### src/rtl/usr_sequencer_if.sv
// Command and shift-register control bundle between a command source and usr_sequencer.
// master = command source side, slave = sequencer side.
interface usr_sequencer_if #(
   parameter int WIDTH = 8,
   parameter int CNT_W = 3
) ();
   logic             cmd_valid;
   logic             cmd_ready;
   logic [2:0]       cmd_op;
   logic [CNT_W-1:0] cmd_cnt;
   logic [WIDTH-1:0] cmd_data;
   logic             abort;
   logic [2:0]       usr_sel;
   logic [WIDTH-1:0] usr_din;
   logic             busy;
   logic             done;
   logic             aborted;

   modport master (
      output cmd_valid, cmd_op, cmd_cnt, cmd_data, abort,
      input  cmd_ready, usr_sel, usr_din, busy, done, aborted
   );

   modport slave (
      input  cmd_valid, cmd_op, cmd_cnt, cmd_data, abort,
      output cmd_ready, usr_sel, usr_din, busy, done, aborted
   );
endinterface

### src/rtl/usr_sequencer.sv
// Sequences hold/shift/load commands onto a universal shift register's select and data lines; all outputs registered.
// Define USR_SEQ_QUEUE_EN to add a 2-entry command FIFO that dispatches back-to-back commands without IDLE gaps.
module usr_sequencer #(
   parameter int WIDTH = 8,
   parameter int CNT_W = 3
) (
   input logic            clk,
   input logic            rst_n,
   usr_sequencer_if.slave bus
);
   typedef enum logic [1:0] {IDLE, LOAD, SHIFT, DONE} state_t;

   localparam logic [2:0] OP_HOLD = 3'b000;
   localparam logic [2:0] OP_LOAD = 3'b111;

   state_t           state_q;
   logic [2:0]       sel_q;
   logic [WIDTH-1:0] din_q;
   logic [CNT_W-1:0] cnt_q;
   logic             busy_q;
   logic             done_q;
   logic             aborted_q;
   logic             ready_q;
   logic             ready_d;

   logic             accept;
   logic             idle_or_done;
   logic             disp;
   logic             src_vld;
   logic [2:0]       src_op;
   logic [CNT_W-1:0] src_cnt;
   logic [WIDTH-1:0] src_data;

   assign accept       = bus.cmd_valid && ready_q;
   assign idle_or_done = (state_q == IDLE) || (state_q == DONE);
   assign disp         = idle_or_done && src_vld;

`ifdef USR_SEQ_QUEUE_EN
   logic [2:0]       q_op_q   [2];
   logic [CNT_W-1:0] q_cnt_q  [2];
   logic [WIDTH-1:0] q_data_q [2];
   logic             wr_ptr_q;
   logic             rd_ptr_q;
   logic [1:0]       count_q;
   logic [1:0]       count_d;
   logic             have;
   logic             flush;
   logic             push;
   logic             pop;

   // An empty FIFO lets an arriving command bypass straight into dispatch.
   always_comb begin
      have     = (count_q != 2'd0);
      flush    = bus.abort && ((state_q == LOAD) || (state_q == SHIFT));
      src_vld  = have || accept;
      src_op   = have ? q_op_q[rd_ptr_q]   : bus.cmd_op;
      src_cnt  = have ? q_cnt_q[rd_ptr_q]  : bus.cmd_cnt;
      src_data = have ? q_data_q[rd_ptr_q] : bus.cmd_data;
      push     = accept && !flush && !(idle_or_done && !have);
      pop      = idle_or_done && have;
      count_d  = flush ? 2'd0 : (count_q + {1'b0, push} - {1'b0, pop});
      ready_d  = (count_d != 2'd2);
   end

   always_ff @(posedge clk or negedge rst_n) begin
      if (!rst_n) begin
         wr_ptr_q <= 1'b0;
         rd_ptr_q <= 1'b0;
         count_q  <= 2'd0;
      end else begin
         count_q <= count_d;
         if (flush) begin
            wr_ptr_q <= 1'b0;
            rd_ptr_q <= 1'b0;
         end else begin
            if (push) wr_ptr_q <= ~wr_ptr_q;
            if (pop)  rd_ptr_q <= ~rd_ptr_q;
         end
      end
   end

   always_ff @(posedge clk) begin
      if (push) begin
         q_op_q[wr_ptr_q]   <= bus.cmd_op;
         q_cnt_q[wr_ptr_q]  <= bus.cmd_cnt;
         q_data_q[wr_ptr_q] <= bus.cmd_data;
      end
   end
`else
   always_comb begin
      src_vld  = accept;
      src_op   = bus.cmd_op;
      src_cnt  = bus.cmd_cnt;
      src_data = bus.cmd_data;
      ready_d  = idle_or_done && !disp;
   end
`endif

   always_ff @(posedge clk or negedge rst_n) begin
      if (!rst_n) begin
         state_q   <= IDLE;
         sel_q     <= OP_HOLD;
         din_q     <= '0;
         cnt_q     <= '0;
         busy_q    <= 1'b0;
         done_q    <= 1'b0;
         aborted_q <= 1'b0;
         ready_q   <= 1'b1;
      end else begin
         done_q    <= 1'b0;
         aborted_q <= 1'b0;
         ready_q   <= ready_d;
         if (disp) begin
            cnt_q <= src_cnt;
            din_q <= src_data;
            if (src_op == OP_LOAD) begin
               state_q <= LOAD;
               sel_q   <= OP_LOAD;
               busy_q  <= 1'b1;
            end else if ((src_op != OP_HOLD) && (src_cnt != '0)) begin
               state_q <= SHIFT;
               sel_q   <= src_op;
               busy_q  <= 1'b1;
            end else begin
               state_q <= DONE;
               sel_q   <= OP_HOLD;
               busy_q  <= 1'b0;
               done_q  <= 1'b1;
            end
         end else begin
            case (state_q)
               IDLE: state_q <= IDLE;
               LOAD: begin
                  state_q   <= DONE;
                  sel_q     <= OP_HOLD;
                  busy_q    <= 1'b0;
                  done_q    <= 1'b1;
                  aborted_q <= bus.abort;
               end
               SHIFT: begin
                  cnt_q <= cnt_q - CNT_W'(1);
                  // An abort on the final shift cycle still reports as aborted.
                  if (bus.abort || (cnt_q == CNT_W'(1))) begin
                     state_q   <= DONE;
                     sel_q     <= OP_HOLD;
                     busy_q    <= 1'b0;
                     done_q    <= 1'b1;
                     aborted_q <= bus.abort;
                  end
               end
               DONE:    state_q <= IDLE;
               default: state_q <= IDLE;
            endcase
         end
      end
   end

   assign bus.cmd_ready = ready_q;
   assign bus.usr_sel   = sel_q;
   assign bus.usr_din   = din_q;
   assign bus.busy      = busy_q;
   assign bus.done      = done_q;
   assign bus.aborted   = aborted_q;
endmodule

### src/flat_wrapper.sv
// flat-port wrapper written by rule: the top's interface ports become plain ports
module usr_sequencer_flat 
#(
   parameter int WIDTH = 8,
   parameter int CNT_W = 3
)
  (clk, rst_n, bus_cmd_valid, bus_cmd_op, bus_cmd_cnt, bus_cmd_data, bus_abort, bus_cmd_ready, bus_usr_sel, bus_usr_din, bus_busy, bus_done, bus_aborted);
  usr_sequencer_if #(.WIDTH(WIDTH), .CNT_W(CNT_W)) bus_i ();
  input logic clk;
  input logic rst_n;
  input wire logic [$bits(bus_i.cmd_valid)-1:0] bus_cmd_valid;
  input wire logic [$bits(bus_i.cmd_op)-1:0] bus_cmd_op;
  input wire logic [$bits(bus_i.cmd_cnt)-1:0] bus_cmd_cnt;
  input wire logic [$bits(bus_i.cmd_data)-1:0] bus_cmd_data;
  input wire logic [$bits(bus_i.abort)-1:0] bus_abort;
  output wire logic [$bits(bus_i.cmd_ready)-1:0] bus_cmd_ready;
  output wire logic [$bits(bus_i.usr_sel)-1:0] bus_usr_sel;
  output wire logic [$bits(bus_i.usr_din)-1:0] bus_usr_din;
  output wire logic [$bits(bus_i.busy)-1:0] bus_busy;
  output wire logic [$bits(bus_i.done)-1:0] bus_done;
  output wire logic [$bits(bus_i.aborted)-1:0] bus_aborted;
  assign bus_i.cmd_valid = bus_cmd_valid;
  assign bus_i.cmd_op = bus_cmd_op;
  assign bus_i.cmd_cnt = bus_cmd_cnt;
  assign bus_i.cmd_data = bus_cmd_data;
  assign bus_i.abort = bus_abort;
  assign bus_cmd_ready = bus_i.cmd_ready;
  assign bus_usr_sel = bus_i.usr_sel;
  assign bus_usr_din = bus_i.usr_din;
  assign bus_busy = bus_i.busy;
  assign bus_done = bus_i.done;
  assign bus_aborted = bus_i.aborted;
  usr_sequencer #(.WIDTH(WIDTH), .CNT_W(CNT_W)) u_core (.clk(clk), .rst_n(rst_n), .bus(bus_i));
endmodule
### config.mk
export PLATFORM = ihp-sg13g2
export DESIGN_NAME = usr_sequencer_flat
export DESIGN_NICKNAME = d
export VERILOG_FILES = /design/src/rtl/usr_sequencer_if.sv /design/src/rtl/usr_sequencer.sv /design/src/flat_wrapper.sv
export SDC_FILE = /design/constraint.sdc
export NUM_CORES = 1
export LEC_CHECK = 0
export BUFFER_PORTS_ARGS = -buffer_cell sg13g2_buf_2
export CORE_AREA = 20 20 83 86
export DETAILED_ROUTE_END_ITERATION = 10
export DIE_AREA = 0 0 103 106
export GPL_ROUTABILITY_DRIVEN = 0
export PLACE_DENSITY = 0.75
export SKIP_CTS_REPAIR_TIMING = 1
export SLEW_MARGIN = 20
export SYNTH_ARGS = -nofsm -noshare
export SYNTH_HDL_FRONTEND = slang
export SYNTH_SLANG_ARGS = --single-unit
### constraint.sdc
create_clock -name clk -period 1.25 [get_ports clk]
set_clock_uncertainty 0.15 [all_clocks]
set_input_delay 0.0625 -clock clk [delete_from_list [all_inputs] [get_ports clk]]
set_output_delay 0.0625 -clock clk [all_outputs]
set_load 0.02 [all_outputs]
### ihp-sg13g2_excerpts/config.mk
# From ihp-sg13g2/config.mk (excerpt)
# A value set with ?= is a default, which the design's own settings replace.
export DONT_USE_CELLS += \
sg13g2_lgcp_1 \
sg13g2_sighold \
sg13g2_slgcp_1 \
sg13g2_dfrbp_2
export IO_PLACER_V ?= Metal2
export IO_PLACER_H ?= Metal3
export CORE_MARGIN ?= 17.5
export PLACE_DENSITY ?= 0.65
export MIN_ROUTING_LAYER    ?= Metal2
export MAX_ROUTING_LAYER    ?= Metal5
### ihp-sg13g2_excerpts/tech.lef
# From ihp-sg13g2/lef/sg13g2_tech.lef (excerpt)
LAYER Metal1
  TYPE ROUTING ;
  DIRECTION HORIZONTAL ;
  PITCH 0.42 ;
  WIDTH 0.16 ;
END Metal1
LAYER Metal2
  TYPE ROUTING ;
  DIRECTION VERTICAL ;
  PITCH 0.48 ;
  WIDTH 0.20 ;
END Metal2
LAYER Metal3
  TYPE ROUTING ;
  DIRECTION HORIZONTAL ;
  PITCH 0.42 ;
  WIDTH 0.20 ;
END Metal3
LAYER Metal4
  TYPE ROUTING ;
  DIRECTION VERTICAL ;
  PITCH 0.48 ;
  WIDTH 0.20 ;
END Metal4
LAYER Metal5
  TYPE ROUTING ;
  DIRECTION HORIZONTAL ;
  PITCH 0.42 ;
  WIDTH 0.20 ;
END Metal5
# From ihp-sg13g2/lef/sg13g2_stdcell.lef (excerpt)
SITE CoreSite
  CLASS CORE ;
  SIZE 0.48 BY 3.78 ;
END CoreSite
### ihp-sg13g2_excerpts/setRC.tcl
# From ihp-sg13g2/setRC.tcl (excerpt)
# Resistance in kohm and capacitance in pF, per um of wire. Final timing uses extracted values instead.
set_layer_rc -layer Metal2 -resistance 2.53519E-03 -capacitance 1.69121E-04
set_layer_rc -layer Metal3 -resistance 1.54329E-03 -capacitance 1.82832E-04
set_layer_rc -layer Metal4 -resistance 6.31424E-04 -capacitance 1.66454E-04
set_layer_rc -layer Metal5 -resistance 6.84051E-04 -capacitance 8.57431E-05
set_wire_rc -signal -resistance 2.07259E-03 -capacitance 1.73072E-04
set_wire_rc -clock -resistance 2.48603E-03 -capacitance 1.44812E-04
### ihp-sg13g2_excerpts/cells.lib
/* Excerpt of the cell library that the flow read, with its values unchanged. It holds, for a
   selection of cell families, the type with the most instances after synthesis of run 1. It also
   covers part of the worst setup path after layout of run 1. Some of that path's arcs have their
   delay table, with only the index points near the path's slews and loads. Of an arc's conditions,
   only those that set its delay on the path are kept. Other cells, attributes and tables are
   omitted. */
/* ihp-sg13g2/lib/sg13g2_stdcell_typ_1p20V_25C.lib */
library (sg13g2_stdcell_typ_1p20V_25C) {
  delay_model : table_lookup;
  capacitive_load_unit (1,pf);
  leakage_power_unit : "1pW";
  time_unit : "1ns";
  voltage_unit : "1V";
  nom_temperature : 25;
  nom_voltage : 1.2;
  operating_conditions (sg13g2_stdcell_typ_1p20V_25C) {
    process : 1;
    temperature : 25;
    voltage : 1.2;
  }
  lu_table_template (TIMING_DELAY_7x7ds1) {
    variable_1 : input_net_transition;
    variable_2 : total_output_net_capacitance;
  }
  cell (sg13g2_buf_2) {
    area : 9.072;
    pin (X) {
      direction : "output";
      function : "A";
      timing () {
        related_pin : "A";
        timing_sense : positive_unate;
        timing_type : combinational;
        cell_rise (TIMING_DELAY_7x7ds1) {
          index_1 ("0.0186, 0.0966");
          index_2 ("0.001, 0.0468");
          values ( \
            "0.0560683, 0.126202", \
            "0.0935084, 0.164723" \
          );
        }
      }
    }
    pin (A) {
      direction : "input";
      capacitance : 0.00261926;
      rise_capacitance : 0.002663;
      fall_capacitance : 0.00257552;
    }
  }
  cell (sg13g2_dfrbpq_1) {
    area : 48.9888;
    cell_leakage_power : 510.516;
    pin (Q) {
      direction : "output";
      function : "IQ";
    }
    pin (CLK) {
      direction : "input";
      capacitance : 0.00276968;
      rise_capacitance : 0.00296935;
      fall_capacitance : 0.00253673;
    }
    pin (D) {
      direction : "input";
      capacitance : 0.00141962;
      rise_capacitance : 0.00140953;
      fall_capacitance : 0.00142972;
    }
    pin (RESET_B) {
      direction : "input";
      capacitance : 0.00508666;
      rise_capacitance : 0.00509659;
      fall_capacitance : 0.00507838;
    }
    ff (IQ,IQN) {
      clear : "RESET_B'";
      clocked_on : "CLK";
      next_state : "D";
    }
  }
  cell (sg13g2_inv_1) {
    area : 5.4432;
    cell_leakage_power : 63.0032;
    pin (Y) {
      direction : "output";
      function : "!(A)";
    }
    pin (A) {
      direction : "input";
      capacitance : 0.00286745;
      rise_capacitance : 0.0029192;
      fall_capacitance : 0.00281571;
    }
  }
  cell (sg13g2_mux2_2) {
    area : 19.9584;
    cell_leakage_power : 309.292;
    pin (X) {
      direction : "output";
      function : "(!S*A0)+(S*A1)";
      timing () {
        related_pin : "S";
        timing_sense : negative_unate;
        timing_type : combinational;
        when : "(A0 * !A1)";
        cell_fall (TIMING_DELAY_7x7ds1) {
          index_1 ("0.0186, 0.0966");
          index_2 ("0.001, 0.0468");
          values ( \
            "0.15996, 0.238554", \
            "0.193317, 0.272163" \
          );
        }
      }
    }
    pin (A0) {
      direction : "input";
      capacitance : 0.00277208;
      rise_capacitance : 0.00281155;
      fall_capacitance : 0.0027326;
    }
    pin (A1) {
      direction : "input";
      capacitance : 0.00287527;
      rise_capacitance : 0.00291488;
      fall_capacitance : 0.00283566;
    }
    pin (S) {
      direction : "input";
      capacitance : 0.00504218;
      rise_capacitance : 0.0050886;
      fall_capacitance : 0.00499575;
    }
  }
  cell (sg13g2_nand2b_1) {
    area : 9.072;
    pin (Y) {
      direction : "output";
      function : "!(!A_N*B)";
      timing () {
        related_pin : "B";
        timing_sense : negative_unate;
        timing_type : combinational;
        cell_fall (TIMING_DELAY_7x7ds1) {
          index_1 ("0.0186, 0.0966");
          index_2 ("0.001, 0.0234, 0.039");
          values ( \
            "0.0378554, 0.132506, 0.196462", \
            "0.0611691, 0.167966, 0.232847" \
          );
        }
      }
    }
    pin (A_N) {
      direction : "input";
      capacitance : 0.00224218;
      rise_capacitance : 0.0022721;
      fall_capacitance : 0.00221226;
    }
    pin (B) {
      direction : "input";
      capacitance : 0.00302537;
      rise_capacitance : 0.00314371;
      fall_capacitance : 0.00290704;
    }
  }
  cell (sg13g2_nand3_1) {
    area : 9.072;
    cell_leakage_power : 87.1848;
    pin (Y) {
      direction : "output";
      function : "!(A*B*C)";
    }
    pin (A) {
      direction : "input";
      capacitance : 0.00287977;
      rise_capacitance : 0.00291574;
      fall_capacitance : 0.0028438;
    }
    pin (B) {
      direction : "input";
      capacitance : 0.00300949;
      rise_capacitance : 0.00311491;
      fall_capacitance : 0.00290407;
    }
    pin (C) {
      direction : "input";
      capacitance : 0.00297917;
      rise_capacitance : 0.00310025;
      fall_capacitance : 0.00285809;
    }
  }
  cell (sg13g2_nor2b_2) {
    area : 12.7008;
    pin (Y) {
      direction : "output";
      function : "!(A+!B_N)";
      timing () {
        related_pin : "A";
        timing_sense : negative_unate;
        timing_type : combinational;
        cell_rise (TIMING_DELAY_7x7ds1) {
          index_1 ("0.0966, 0.174");
          index_2 ("0.001, 0.0468, 0.078");
          values ( \
            "0.0513053, 0.202243, 0.292557", \
            "0.0617032, 0.235822, 0.327424" \
          );
        }
      }
    }
    pin (A) {
      direction : "input";
      capacitance : 0.00567165;
      rise_capacitance : 0.00582798;
      fall_capacitance : 0.00551533;
    }
    pin (B_N) {
      direction : "input";
      capacitance : 0.00268047;
      rise_capacitance : 0.00272502;
      fall_capacitance : 0.00263592;
    }
  }
  cell (sg13g2_o21ai_1) {
    area : 9.072;
    cell_leakage_power : 126.64;
    pin (Y) {
      direction : "output";
      function : "!((A1+A2)*B1)";
    }
    pin (A1) {
      direction : "input";
      capacitance : 0.00337155;
      rise_capacitance : 0.00346418;
      fall_capacitance : 0.00327892;
    }
    pin (A2) {
      direction : "input";
      capacitance : 0.0033406;
      rise_capacitance : 0.00352754;
      fall_capacitance : 0.00315366;
    }
    pin (B1) {
      direction : "input";
      capacitance : 0.00320963;
      rise_capacitance : 0.00329962;
      fall_capacitance : 0.00311964;
    }
  }
}
Word level (Yosys, flattened, before mapping)
Index checks and enable logic that the tools add are counted.

word-level totals
  output and inout port bits = 15
  latch bits = 0
  word-level logic and storage cells = 54
  bits in registers = 20
  memory bits (writable) = 0
  memories = 0
  input port bits = 18
  ROM bits = 0

cells by class
  add/subtract/negate cells = 1
  equality and inequality tests = 6
  reduce and logical (&&, ||, !) cells = 14
  div/mod/pow operators = 0
  multiplexer cells = 25
  bitwise operators = 0
  $lt $le $gt $ge = 0
  shifts and indexed selects = 0
  multiply operators = 0

operators with widths
  cell                                                                count
  3-bit 2-to-1 mux                                                    6
  1-bit 2-to-1 mux                                                    11
  3-bit nonzero test                                                  3
  2-bit 2-to-1 mux                                                    3
  1-bit one-hot mux with 2 select lines                               3
  2-bit one-hot mux with 3 select lines                               1
  3-bit one-hot mux with 2 select lines                               1
  2-bit == test, second input constant                                2
  1-bit logical AND                                                   4
  3-bit by 1-bit == test with 1-bit output, second input constant     1
  3-bit == test, second input constant                                1
  3-bit by 1-bit != test with 1-bit output, second input constant     1
  3-bit by 1-bit subtractor with 3-bit output, second input constant  1
  2-bit by 1-bit == test with 1-bit output, second input constant     1
  2-bit zero test                                                     1
  1-bit logical OR                                                    2
  2-bit AND reduction                                                 1
  2-bit nonzero test                                                  1
  2-bit OR reduction                                                  1
  1-bit zero test                                                     1

Logic depth before layout (Yosys ltp)
Gate-level depths: netlist of run 1.

  word-level depth = 5
  gate-level depth with buffers = 6
  gate-level depth less buffers = 4

Least setup slack after synthesis of run 1
No wires, ideal clock.

  path kind = reg2reg
  from = reg u_core.state_q[1]
  to = reg u_core.sel_q[1], in the netlist u_core.bus.usr_sel[1]
  path buffers = 2
  cell stages (with the launch flop) = 7
  required time = 968 ps
  data arrival time = 829 ps
  setup slack = 140 ps
  path through = dfrbpq_1 xnor2_1 nor2b_2 buf_8 buf_16 nand3_1 o21ai_1

on the way
  cells in the longest elaborated chain, start to end = 5
  elaborated cells between the ends (all ways) = 11

RTL lines
  element                                                                                          RTL line              text
  start, declared                                                                                  usr_sequencer.sv:16   state_t state_q;
  start signal, assigned                                                                           usr_sequencer.sv:101  state_q <= IDLE;
  start signal, assigned                                                                           usr_sequencer.sv:117  state_q <= LOAD;
  start signal, assigned                                                                           usr_sequencer.sv:121  state_q <= SHIFT;
  2-bit == test / 2-bit zero test (equally long branches)                                          usr_sequencer.sv:35   assign idle_or_done = (state_q == IDLE) || (state_q == DONE);
  1-bit logical OR                                                                                 usr_sequencer.sv:35
  1-bit logical AND                                                                                usr_sequencer.sv:36   assign disp = idle_or_done && src_vld;
  3-bit by 1-bit != test with 1-bit output (no line) / 3-bit nonzero test (equally long branches)  n/a
  2-bit AND reduction (no line)                                                                    n/a
  end signal, assigned                                                                             usr_sequencer.sv:122  sel_q <= src_op;
  end, declared                                                                                    usr_sequencer.sv:17   logic [2:0] sel_q;

Several ways; a longest one is shown, not always the timed one.
A chain may end at the register's enable or synchronous reset.

Worst setup path in the final report of run 1
  from = in bus_cmd_valid
  to = reg u_core.din_q[3], in the netlist u_core.bus.usr_din[3]

on the way
  cells in the longest elaborated chain, start to end = 2

RTL lines
  element               RTL line              text
  start, declared       flat_wrapper.sv:11    input wire logic [$bits(bus_i.cmd_valid)-1:0] bus_cmd_valid;
  1-bit logical AND     usr_sequencer.sv:34   assign accept = bus.cmd_valid && ready_q;
  1-bit logical AND     usr_sequencer.sv:36
  end signal, assigned  usr_sequencer.sv:115  din_q <= src_data;
  end, declared         usr_sequencer.sv:18   logic [WIDTH-1:0] din_q;

No other way between the ends.

The excerpt's cells in the synthesized netlist of run 1
cells by type
  library cell                   count  area of all instances (sq um)
  dfrbpq_1                       20     979.8
  o21ai_1                        10     90.7
  mux2_2                         8      159.7
  nand3_1                        6      54.4
  inv_1                          6      32.7
  nand2b_1                       2      18.1
  nor2b_2                        1      12.7
  types not in the excerpt (13)  29     337.4
  total                          82     1685.5

Slew, load and delay along the final worst setup path of run 1
With extracted wires. A load is pins plus wire; the timer also models wire resistance, so a delay can differ from the table's value at that load.

launch
  path kind = in2reg
  arrival at the input port = 0.0625 ns

arc by arc
  library cell   pins    transitions   input wire delay (ns)  input slew (ns)  fanout  load (pF)  arc delay (ns)
  dlygate4sd3_1  A -> X  rise -> rise  0.0001                 0.0002           1       0.0079     0.3594
  buf_2          A -> X  rise -> rise  0.0001                 0.0518           2       0.0084     0.0835
  nand2b_1       B -> Y  rise -> fall  0.0001                 0.0298           3       0.0160     0.1059
  nor2b_2        A -> Y  fall -> rise  0.0002                 0.1030           6       0.0341     0.1619
  buf_8          A -> X  rise -> rise  0.0006                 0.1623           8       0.0510     0.1345
  mux2_2         S -> X  rise -> fall  0.0011                 0.0429           1       0.0048     0.1769

end of the path
  data arrival time = 1.0868 ns
  required time = 1.1737 ns
  setup slack = 0.0869 ns

==> metrics.log, run 1 <==
INFO  metric clk-insertion-delay-late = 0.19 ns
INFO  metric grt_antenna_before_repair = 0
INFO  metric critical_path_peak_fanout = 8
INFO  metric setup.worst_path.start = bus_cmd_valid
INFO  metric ys.warnings.count = 1
INFO  metric grt_pass1_wl = 4.72 mm
INFO  metric antennaDiodeCount = 0
INFO  metric crit_path_end_kind = register
INFO  metric synth_cells = 82
INFO  metric drt_first_pass_iters = 3
INFO  metric clock-root-buffer = buf_2
INFO  metric setup_violations = 0
INFO  metric crit_type = in -> reg
INFO  metric r2r-end = u_core.bus.usr_din[3]
INFO  metric netSwitchingFraction = 27.4%
INFO  metric timing_max_transition_violations_final = 0
INFO  metric worstSetupStartpointType = primary input
INFO  metric synth_sequential_area_ratio = 58.1%
INFO  metric detailedRoute.firstIterationViolations = 51
INFO  metric synth_ff_type = dfrbpq_1
INFO  metric timing.critical_path.to = u_core.bus.usr_din[3]
INFO  metric dp.cells = 117
INFO  metric taps = 0
INFO  metric die_y_extent = 106 um
INFO  metric proportion_of_power_drawn_by_flip_flops_and_latches = 55.6%
INFO  metric combinationalPowerShare = 36.3%
INFO  metric via_count_of_the_first_global_routing_pass = 759
INFO  metric reg2reg_slack = 0.11 ns
INFO  metric synth_fp_nets = 100
INFO  metric drt.antenna.violating_nets = 0
INFO  metric fp-row-count = 16
INFO  metric synth.avg_cell_area = 20.6 sq um
INFO  metric cell_type_with_the_largest_total_area_after_synthesis = dfrbpq_1
INFO  metric final_cell_count_no_fill = 139
INFO  metric clockPowerShare = 8.1%
INFO  metric routed_len_inst = 24.9 um
INFO  metric port_buffers = 32
INFO  metric design.core.area = 3770 sq um
INFO  metric post-route-period-util = 93.0%
INFO  metric floorplan.io_pins = 33
INFO  metric required = 1.17 ns
INFO  metric cts_max_path_buffers = 2
INFO  metric max_slew_margin = 90.3%
INFO  metric fanout_violations = 0
INFO  metric endpoints_failing_hold = 0
INFO  metric synth.top_cells.by_count = dfrbpq_1, o21ai_1, mux2_2
INFO  metric design.die.area = 10,900 sq um
INFO  metric pwr_density_cell = 1120 nW/um^2
INFO  metric cp_data_arrival_time = 1.09 ns
INFO  metric synth_cell_types = 20
INFO  metric die_width = 103 um
INFO  metric status = complete, no violations
INFO  metric cts.reportedPaths.clkPinSlew = 0.05 ns
INFO  metric hp-class = reg -> reg
INFO  metric yosys-top-cells-area = dfrbpq_1, mux2_2, o21ai_1, nand3_1, a21o_1
INFO  metric power.static_leakage = 111 nW
INFO  metric rsz0062_at_grt = false
INFO  metric grt_start_max_net_pins = 9
INFO  metric clock_tree_from_tritoncts = built
INFO  metric dp.final_hpwl = 2.55 mm
INFO  metric sink_count = 20
INFO  metric critical_path.reg2reg.startpoint = u_core.state_q[1]
INFO  metric setup_total_negative_slack = 0 ns
INFO  metric routed_wirelength = 3.46 mm
INFO  metric max-vdd-ir-drop = 7.55 mV
INFO  metric global_route.usage.total = 4.20%
INFO  metric cell_int_power = 1.85 mW
INFO  metric synthesis.area = 1690 sq um
INFO  metric max_clock_freq = 860 MHz
INFO  metric synthMostInstantiatedCell = dfrbpq_1
INFO  metric route.detailed.drc = 0
INFO  metric dr_total_vias = 764
INFO  metric number_of_maximum_capacitance_constraint_violations = 0
INFO  metric synthToLayoutAreaGrowth = 35.4%
INFO  metric reg2regPathDepth = 4
INFO  metric finalNetCount = 159
INFO  metric drive_gt1_share = 33.8%
INFO  metric vias_per_cell = 5.50
INFO  metric floorplan.initialDensity = 44.7%
INFO  metric timing.final.crit_period = 1.16 ns
INFO  metric max_slew.worst_pin.slew = 0.244 ns
INFO  metric htree_levels = 2
INFO  metric cts_made_buffers = 5
INFO  metric synth_top_area_share = 58.1%
INFO  metric gr-total-overflow = 0
INFO  metric synth-seq-cells = 20
INFO  metric p_sw = 0.698 mW
how the worst min path moves through the flow:
stage / startpoint / end / slack (ns) / cells past startpoint
2_1_floorplan: bus_abort / u_core.bus.aborted / 0.003 / 1
3_5_place_dp: bus_abort / u_core.bus.aborted / 0.08 / 2
6_report: u_core.bus.usr_sel[1] / u_core.bus.usr_sel[1] / 0.15 / 2
4_1_cts: bus_abort / u_core.bus.aborted / -0.12 / 2
5_1_grt: u_core.bus.usr_sel[2] / u_core.bus.usr_sel[2] / 0.18 / 2
3_3_place_gp: bus_abort / u_core.bus.aborted / 0.08 / 2
placed cells by master (no fill, tap or decap):
| cell type | n |
|---|---|
| nor2_1 | 3 |
| and2_1 | 1 |
| nand3_1 | 6 |
| inv_1 | 6 |
| a21oi_1 | 3 |
| nand4_1 | 1 |
| dlygate4sd3_1 | 17 |
| xnor2_1 | 3 |
| nand2b_1 | 2 |
| nand2_1 | 5 |
| nor3_1 | 2 |
| nor2b_2 | 1 |
| buf_1 | 4 |
| or3_1 | 1 |
| a21o_1 | 4 |
| a22oi_1 | 1 |
| o21ai_1 | 10 |
| nor2b_1 | 3 |
| mux2_2 | 8 |
| buf_2 | 37 |
| buf_8 | 1 |
| dfrbpq_1 | 20 |
registers in the layout, indices dropped and copies added (netlist names):
signal and flops:
u_core.bus.aborted 1, u_core.bus.busy 1, u_core.bus.cmd_ready 1, u_core.bus.done 1, u_core.bus.usr_din 8, u_core.bus.usr_sel 3, u_core.cnt_q 3, u_core.state_q 2
per-stage QoR:
step	area, sq um	hold WS [ns]	setup slack (ns)	utilization (%)	power (mW)
after floorplan	1690	0.00263	0.140	-	2.04
after global placement	1960	0.0832	0.191	51.9	2.29
after detailed placement	1960	0.0831	0.131	51.9	2.32
after CTS	2000	-0.121	0.109	53.1	2.53
after global routing	2280	0.179	0.0164	60.5	2.68
final	2280	0.155	0.0869	60.5	2.55
power groups by stage:
stage | registers, mW | logic, mW | clock network [mW]
after detailed placement | 1.43 | 0.893 | 0
final | 1.42 | 0.926 | 0.206
after CTS | 1.42 | 0.898 | 0.214
after global routing | 1.44 | 0.997 | 0.237
after global placement | 1.42 | 0.872 | 0
after floorplan | 1.53 | 0.508 | 0
worst max-delay path, stage by stage:
cell and delay (ns):
dlygate4sd3_1 0.36, buf_2 0.08, nand2b_1 0.11, nor2b_2 0.16
buf_8 0.13, mux2_2 0.18
cell type report:
type,instances,area (sq um)
sequential,20,980
clock buffer,5,45.4
fill,196,1490
multi-input combinational,54,604
inverter,6,32.7
timing repair buffer,54,621
routing by layer:
metal,track usage (%),vias up,part of all wire [%],wire (um)
Metal4,0,0,0.20,7
Metal3,7.24,2,46,1580
Metal5,0,-,0,0
Metal1,-,414,-,-
Metal2,9.93,348,54,1870
logic make-up after synthesis:
logic type / share of synthesized area, %
compound gates: 10.7
xor+xnor: 2.58
buf+inv: 6.03
flops: 58.1
mux: 9.47
simple gates: 13.1
Note: power is estimated with default switching activity, not from simulation.
==> run 2, diff against run 1 <==
==> constraint.sdc (replaced) <==
create_clock -name clk -period 1.25 [get_ports clk]
set_clock_uncertainty 0.15 [all_clocks]
set_input_delay 0.125 -clock clk [delete_from_list [all_inputs] [get_ports clk]]
set_output_delay 0.125 -clock clk [all_outputs]
set_load 0.02 [all_outputs]
==> metrics.log, run 2 (synthesized netlist as in run 1, its figures left out) <==
INFO  metric worstSetupStartpointType = primary input (unchanged)
INFO  metric dr_total_vias = 755 (was 764)
INFO  metric r2r-end = u_core.bus.usr_din[4] (was u_core.bus.usr_din[3])
INFO  metric drt_first_pass_iters = 4 (was 3)
INFO  metric clk-insertion-delay-late = 0.19 ns (about the same)
INFO  metric cp_slowest_cell = dlygate4sd3_1 (unchanged)
INFO  metric cts_made_buffers = 5 (unchanged)
INFO  metric number_of_maximum_capacitance_constraint_violations = 0 (unchanged)
INFO  metric required = 1.17 ns (about the same)
INFO  metric setup_total_negative_slack = 0 ns (unchanged)
INFO  metric endpoints_failing_hold = 0 (unchanged)
INFO  metric critical_path_peak_fanout = 8 (unchanged)
INFO  metric max_slew_margin = 90.3% (about the same)
INFO  metric worst_slack_placed = 0.131 ns (unchanged)
INFO  metric post-route-period-util = 96.2% (was 93.0%)
INFO  metric gr-total-overflow = 0 (unchanged)
INFO  metric routed_len_inst = 24.9 um (about the same)
INFO  metric reg2regPathDepth = 4 (unchanged)
INFO  metric crit_type = in -> reg (unchanged)
INFO  metric grt_pass1_wl = 4.72 mm (unchanged)
INFO  metric layout_commonest_cell = buf_2 (unchanged)
INFO  metric htree_levels = 2 (unchanged)
INFO  metric clock-root-buffer = buf_2 (unchanged)
INFO  metric crit_path_end_kind = register (unchanged)
INFO  metric cts_max_path_buffers = 2 (unchanged)
INFO  metric max-vdd-ir-drop = 9.25 mV (was 7.55 mV)
INFO  metric hp-class = in -> async (was reg -> reg)
INFO  metric commonest_non_fill_non_tap_cells_in_the_layout = buf_2, dfrbpq_1, dlygate4sd3_1 (unchanged)
INFO  metric pwr_density_cell = 1120 nW/um^2 (about the same)
INFO  metric fanout_violations = 0 (unchanged)
INFO  metric cp_data_arrival_time = 1.13 ns (was 1.09 ns)
INFO  metric design.die.area = 10,900 sq um (unchanged)
INFO  metric fp-row-count = 16 (unchanged)
INFO  metric p_total = 2.56 mW (was 2.55 mW)
INFO  metric detailedRoute.firstIterationViolations = 41 (was 51)
INFO  metric antennaDiodeCount = 0 (unchanged)
INFO  metric critical_path.reg2reg.startpoint = u_core.state_q[1] (unchanged)
INFO  metric worst_path_setup_slack_after_routing = 0.0469 ns (was 0.0869 ns)
INFO  metric wl_metal3 = 1.59 mm (was 1.58 mm)
INFO  metric status = complete, no violations (unchanged)
INFO  metric dp.final_hpwl = 2.55 mm (unchanged)
INFO  metric max_clock_freq = 831 MHz (was 860 MHz)
INFO  metric wirelength_metal2 = 1.87 mm (about the same)
INFO  metric vias_per_cell = 5.43 (was 5.50)
INFO  metric max_slew.worst_pin.slew = 0.243 ns (was 0.244 ns)
INFO  metric grt_antenna_before_repair = 0 (unchanged)
INFO  metric slowest_delay = 0.35 ns (was 0.36 ns)
INFO  metric die_y_extent = 106 um (unchanged)
INFO  metric setup_violations = 0 (unchanged)
INFO  metric drt.antenna.violating_nets = 0 (unchanged)
INFO  metric rsz0062_at_grt = false (unchanged)
INFO  metric port_buffers = 32 (unchanged)
INFO  metric floorplan.initialDensity = 44.7% (unchanged)
INFO  metric global_route.usage.total = 4.20% (unchanged)
INFO  metric drive_gt1_share = 33.8% (unchanged)
INFO  metric dr_wl_metal4 = 10 um (was 7 um)
INFO  metric setup.worst_path.start = bus_cmd_valid (unchanged)
INFO  metric die_width = 103 um (unchanged)
INFO  metric design.core.area = 3770 sq um (unchanged)
INFO  metric sink_count = 20 (unchanged)
INFO  metric taps = 0 (unchanged)
INFO  metric timing_max_transition_violations_final = 0 (unchanged)
INFO  metric route.detailed.drc = 0 (unchanged)
INFO  metric routed_wirelength = 3.47 mm (was 3.46 mm)
INFO  metric synthToLayoutAreaGrowth = 35.4% (unchanged)
INFO  metric clock_tree_from_tritoncts = built (unchanged)
INFO  metric timing.critical_path.to = u_core.bus.usr_din[4] (was u_core.bus.usr_din[3])
INFO  metric floorplan.io_pins = 33 (unchanged)
INFO  metric cts.reportedPaths.clkPinSlew = 0.06 ns (was 0.05 ns)
INFO  metric largest_register_ffs = 8 (unchanged)
INFO  metric timing.final.crit_period = 1.20 ns (was 1.16 ns)
INFO  metric finalNetCount = 159 (unchanged)
INFO  metric grt_start_max_net_pins = 9 (unchanged)
INFO  metric via_count_of_the_first_global_routing_pass = 759 (unchanged)
INFO  metric cell_by_cell_listing_of_the_critical_path = dlygate4sd3_1, buf_2, nand2b_1, nor2b_2, buf_8, mux2_2 (unchanged)
INFO  metric power.static_leakage = 110 nW (was 111 nW)
INFO  metric reg2reg_slack = 0.11 ns (about the same)
[run 2: cell counts in the layout (fill, tap and decap cells not counted)]
Identical to the previous run, type by type.
[run 2: cell type report]
type | count | area (sq um)
clock buffers | 5 | 45.4
fillers | 199 | 1490
inverters | 6 | 32.7
multi-input cells | 54 | 604
flip-flops and latches | 20 | 980
repair buffers | 54 | 621
[run 2: power by group]
part	internal (mW)	switching, mW
logic	0.476	0.459
clock network	0.0795	0.126
registers	1.31	0.112
total	1.86	0.696
[run 2: routing by layer]
metal   track usage [%]  up-vias  part of all wire (%)
Metal1                -      413                     -
Metal2             9.93      338                    54
Metal3             7.24        4                    46
Metal4                0        0                  0.29
Metal5                0        -                     0
[run 2: worst min path at each step]
stage	slack, ns	to	startpoint	depth (start not counted)
after floorplan	0.07	u_core.bus.aborted	rst_n	0
after CTS	-0.06	u_core.bus.aborted	bus_abort	2
after global routing	0.03	u_core.cnt_q[1]	rst_n	1
after detailed placement	0.14	u_core.bus.usr_sel[1]	u_core.bus.usr_sel[1]	2
after global placement	0.14	u_core.bus.usr_sel[2]	u_core.bus.usr_sel[2]	2
final	0.04	u_core.cnt_q[1]	rst_n	1
[run 2: metrics by stage]
stage / utilization, % / area [sq um] / hold WS [ns] / cells
5_1_grt: 60.5 / 2280 / 0.0269 / 139
4_1_cts: 53.1 / 2000 / -0.0584 / 122
2_1_floorplan: - / 1690 / 0.0651 / 82
3_3_place_gp: 51.9 / 1960 / 0.140 / 117
6_report: 60.5 / 2280 / 0.0392 / 139
3_5_place_dp: 51.9 / 1960 / 0.141 / 117
[run 2: critical path, delay by kind of cell]
family        cells  cell delay [ns]
buf+inv           3             0.56
mux               1             0.18
simple gates      2             0.26
==> run 3, diff against run 2 <==
--- a/config.mk
+++ b/config.mk
@@ -7,10 +7,12 @@
 export LEC_CHECK = 0
 export BUFFER_PORTS_ARGS = -buffer_cell sg13g2_buf_2
 export CORE_AREA = 20 20 83 86
+export CTS_BUF_LIST = sg13g2_buf_4
 export DETAILED_ROUTE_END_ITERATION = 10
 export DIE_AREA = 0 0 103 106
 export GPL_ROUTABILITY_DRIVEN = 0
 export PLACE_DENSITY = 0.75
+export SETUP_SLACK_MARGIN = 0.4
 export SKIP_CTS_REPAIR_TIMING = 1
 export SLEW_MARGIN = 20
 export SYNTH_ARGS = -nofsm -noshare
==> metrics.log, run 3 (synthesized netlist as in run 1, its figures left out) <==
INFO  metric fanout_violations = 0 (unchanged)
INFO  metric timing.hold.worst_path_depth = 3
INFO  metric crit_path_end_kind = register (unchanged)
INFO  metric drt_first_pass_iters = 4 (unchanged)
INFO  metric floorplan.io_pins = 33 (unchanged)
INFO  metric vias_per_cell = 5.50 (was 5.43)
INFO  metric dr_total_vias = 787 (was 755)
INFO  metric design.die.area = 10,900 sq um (unchanged)
INFO  metric endpoints_failing_hold = 1 (was 0)
INFO  metric wirelength_metal2 = 1.72 mm (was 1.87 mm)
INFO  metric number_of_maximum_capacitance_constraint_violations = 0 (unchanged)
INFO  metric dp.final_hpwl = 2.61 mm (was 2.55 mm)
INFO  metric taps = 0 (unchanged)
INFO  metric timing.final.crit_period = 1.11 ns (was 1.20 ns)
INFO  metric route.detailed.drc = 0 (unchanged)
INFO  metric detailedRoute.firstIterationViolations = 42 (was 41)
INFO  metric routed_wirelength = 3.47 mm (about the same)
INFO  metric reg2reg_slack = 0.14 ns (was 0.11 ns)
INFO  metric fin_worst_hold_slack = -0.0118 ns (was 0.0392 ns)
INFO  metric floorplan.initialDensity = 44.7% (unchanged)
INFO  metric gr-total-overflow = 0 (unchanged)
INFO  metric max_slew_margin = 90.7% (was 90.3%)
INFO  metric final_cell_count_no_fill = 143 (was 139)
INFO  metric multi_input_comb_area = 611 sq um (was 604 sq um)
INFO  metric routed_len_inst = 24.3 um (was 24.9 um)
INFO  metric power.static_leakage = 107 nW (was 110 nW)
INFO  metric synthToLayoutAreaGrowth = 39.7% (was 35.4%)
INFO  metric via_count_of_the_first_global_routing_pass = 788 (was 759)
INFO  metric max_slew.worst_pin.slew = 0.233 ns (was 0.243 ns)
INFO  metric htree_levels = 2 (unchanged)
INFO  metric required = 1.18 ns (was 1.17 ns)
INFO  metric topRoutingLayerUsed = Metal4 (unchanged)
INFO  metric place_area = 1960 sq um (about the same)
INFO  metric design.core.area = 3770 sq um (unchanged)
INFO  metric grt_start_max_net_pins = 9 (unchanged)
INFO  metric post-route-period-util = 88.9% (was 96.2%)
INFO  metric layout_commonest_cell = buf_2 (unchanged)
INFO  metric sink_count = 20 (unchanged)
INFO  metric sequential_cell_area = 983 sq um (was 980 sq um)
INFO  metric drt.antenna.violating_nets = 0 (unchanged)
INFO  metric worst_slack_placed = 0.103 ns (was 0.131 ns)
INFO  metric clock_tree_from_tritoncts = built (unchanged)
INFO  metric die_y_extent = 106 um (unchanged)
INFO  metric crit_type = reg -> reg (was in -> reg)
INFO  metric worstSetupStartpointType = register (was primary input)
INFO  metric cts_made_buffers = 5 (unchanged)
INFO  metric pwr_density_cell = 1170 nW/um^2 (was 1120 nW/um^2)
INFO  metric clock-root-buffer = buf_4 (was buf_2)
INFO  metric hold_path.startpoint = bus_cmd_op[2]
INFO  metric status = finished with violations (was complete, no violations)
INFO  metric r2r-end = u_core.bus.usr_din[5] (was u_core.bus.usr_din[4])
INFO  metric commonest_non_fill_non_tap_cells_in_the_layout = buf_2, dfrbpq_1, dlygate4sd3_1 (unchanged)
INFO  metric p_total = 2.76 mW (was 2.56 mW)
INFO  metric critical_path_peak_fanout = 8 (unchanged)
INFO  metric failing_checks = hold timing
INFO  metric setup_violations = 0 (unchanged)
INFO  metric largest_register_ffs = 8 (unchanged)
INFO  metric port_buffers = 32 (unchanged)
INFO  metric fp-row-count = 16 (unchanged)
INFO  metric antennaDiodeCount = 0 (unchanged)
INFO  metric cp_data_arrival_time = 1.04 ns (was 1.13 ns)
INFO  metric grt_pass1_wl = 4.97 mm (was 4.72 mm)
INFO  metric grt_antenna_before_repair = 0 (unchanged)
INFO  metric timing_max_transition_violations_final = 0 (unchanged)
INFO  metric rsz0062_at_grt = true (was false)
INFO  metric finalNetCount = 160 (was 159)
INFO  metric worst_path_setup_slack_after_routing = 0.138 ns (was 0.0469 ns)
INFO  metric reg2regPathDepth = 4 (unchanged)
INFO  metric max-vdd-ir-drop = 9.27 mV (was 9.25 mV)
INFO  metric number_of_fillers_in_the_final_layout = 197 (was 199)
INFO  metric cts.reportedPaths.clkPinSlew = 0.04 ns (was 0.06 ns)
INFO  metric drive_gt1_share = 37.8% (was 33.8%)
INFO  metric cts_max_path_buffers = 2 (unchanged)
INFO  metric critical_path.reg2reg.startpoint = u_core.state_q[1] (unchanged)
INFO  metric clk-insertion-delay-late = 0.19 ns (about the same)
INFO  metric dr_wl_metal4 = 61 um (was 10 um)
INFO  metric hp-class = in -> reg (was in -> async)
INFO  metric setup_total_negative_slack = 0 ns (unchanged)
INFO  metric stdcell_area = 2360 sq um (was 2280 sq um)
INFO  metric global_route.usage.total = 4.35% (was 4.20%)
INFO  metric max_clock_freq = 900 MHz (was 831 MHz)
INFO  metric die_width = 103 um (unchanged)
INFO  metric min_to = u_core.bus.usr_sel[2]
INFO  metric wl_metal3 = 1.69 mm (was 1.59 mm)
INFO  metric dp.cells = 118 (was 117)
run 3: cell type report:
class / count / share of cell area (%)
Multi-Input combinational cell: 54 / 26.0
Clock buffer: 5 / 3.08
Timing Repair Buffer: 55 / 27.1
Sequential cell: 20 / 41.8
Inverter: 6 / 1.39
Clock inverter: 3 / 0.693
run 3: critical path: stages (launching register included):
cell and delay [ns]:
dfrbpq_2 0.20, xnor2_1 0.15, nor2b_2 0.19, buf_8 0.12, mux2_2 0.18
run 3: metal layers:
| layer | global-route usage (%) | up-vias |
|---|---|---|
| Metal5 | 0 | - |
| Metal3 | 7.47 | 8 |
| Metal4 | 0.322 | 0 |
| Metal2 | 10.0 | 360 |
| Metal1 | - | 419 |
run 3: metrics by stage:
step	utilization (%)	hold WS (ns)
floorplan	-	0.0651
global placement	51.8	0.140
detailed placement	51.8	0.144
CTS	54.2	-0.0510
global route	62.4	-0.00128
finish	62.4	-0.0118
run 3: worst max path at each step:
stage | startpoint | to | slack [ns]
after floorplan | u_core.state_q[0] | u_core.bus.busy | 0.17
after global placement | u_core.state_q[0] | u_core.bus.usr_din[1] | 0.15
after detailed placement | u_core.state_q[0] | u_core.cnt_q[2] | 0.10
after CTS | u_core.state_q[0] | u_core.cnt_q[2] | 0.08
after global routing | u_core.state_q[1] | u_core.bus.usr_din[5] | 0.09
final | u_core.state_q[1] | u_core.bus.usr_din[5] | 0.14
run 3: report_power, final:
part / internal [mW] / switching (mW) / total [mW]
logic: 0.551 / 0.486 / 1.04
registers: 1.32 / 0.106 / 1.42
clock network: 0.154 / 0.146 / 0.301
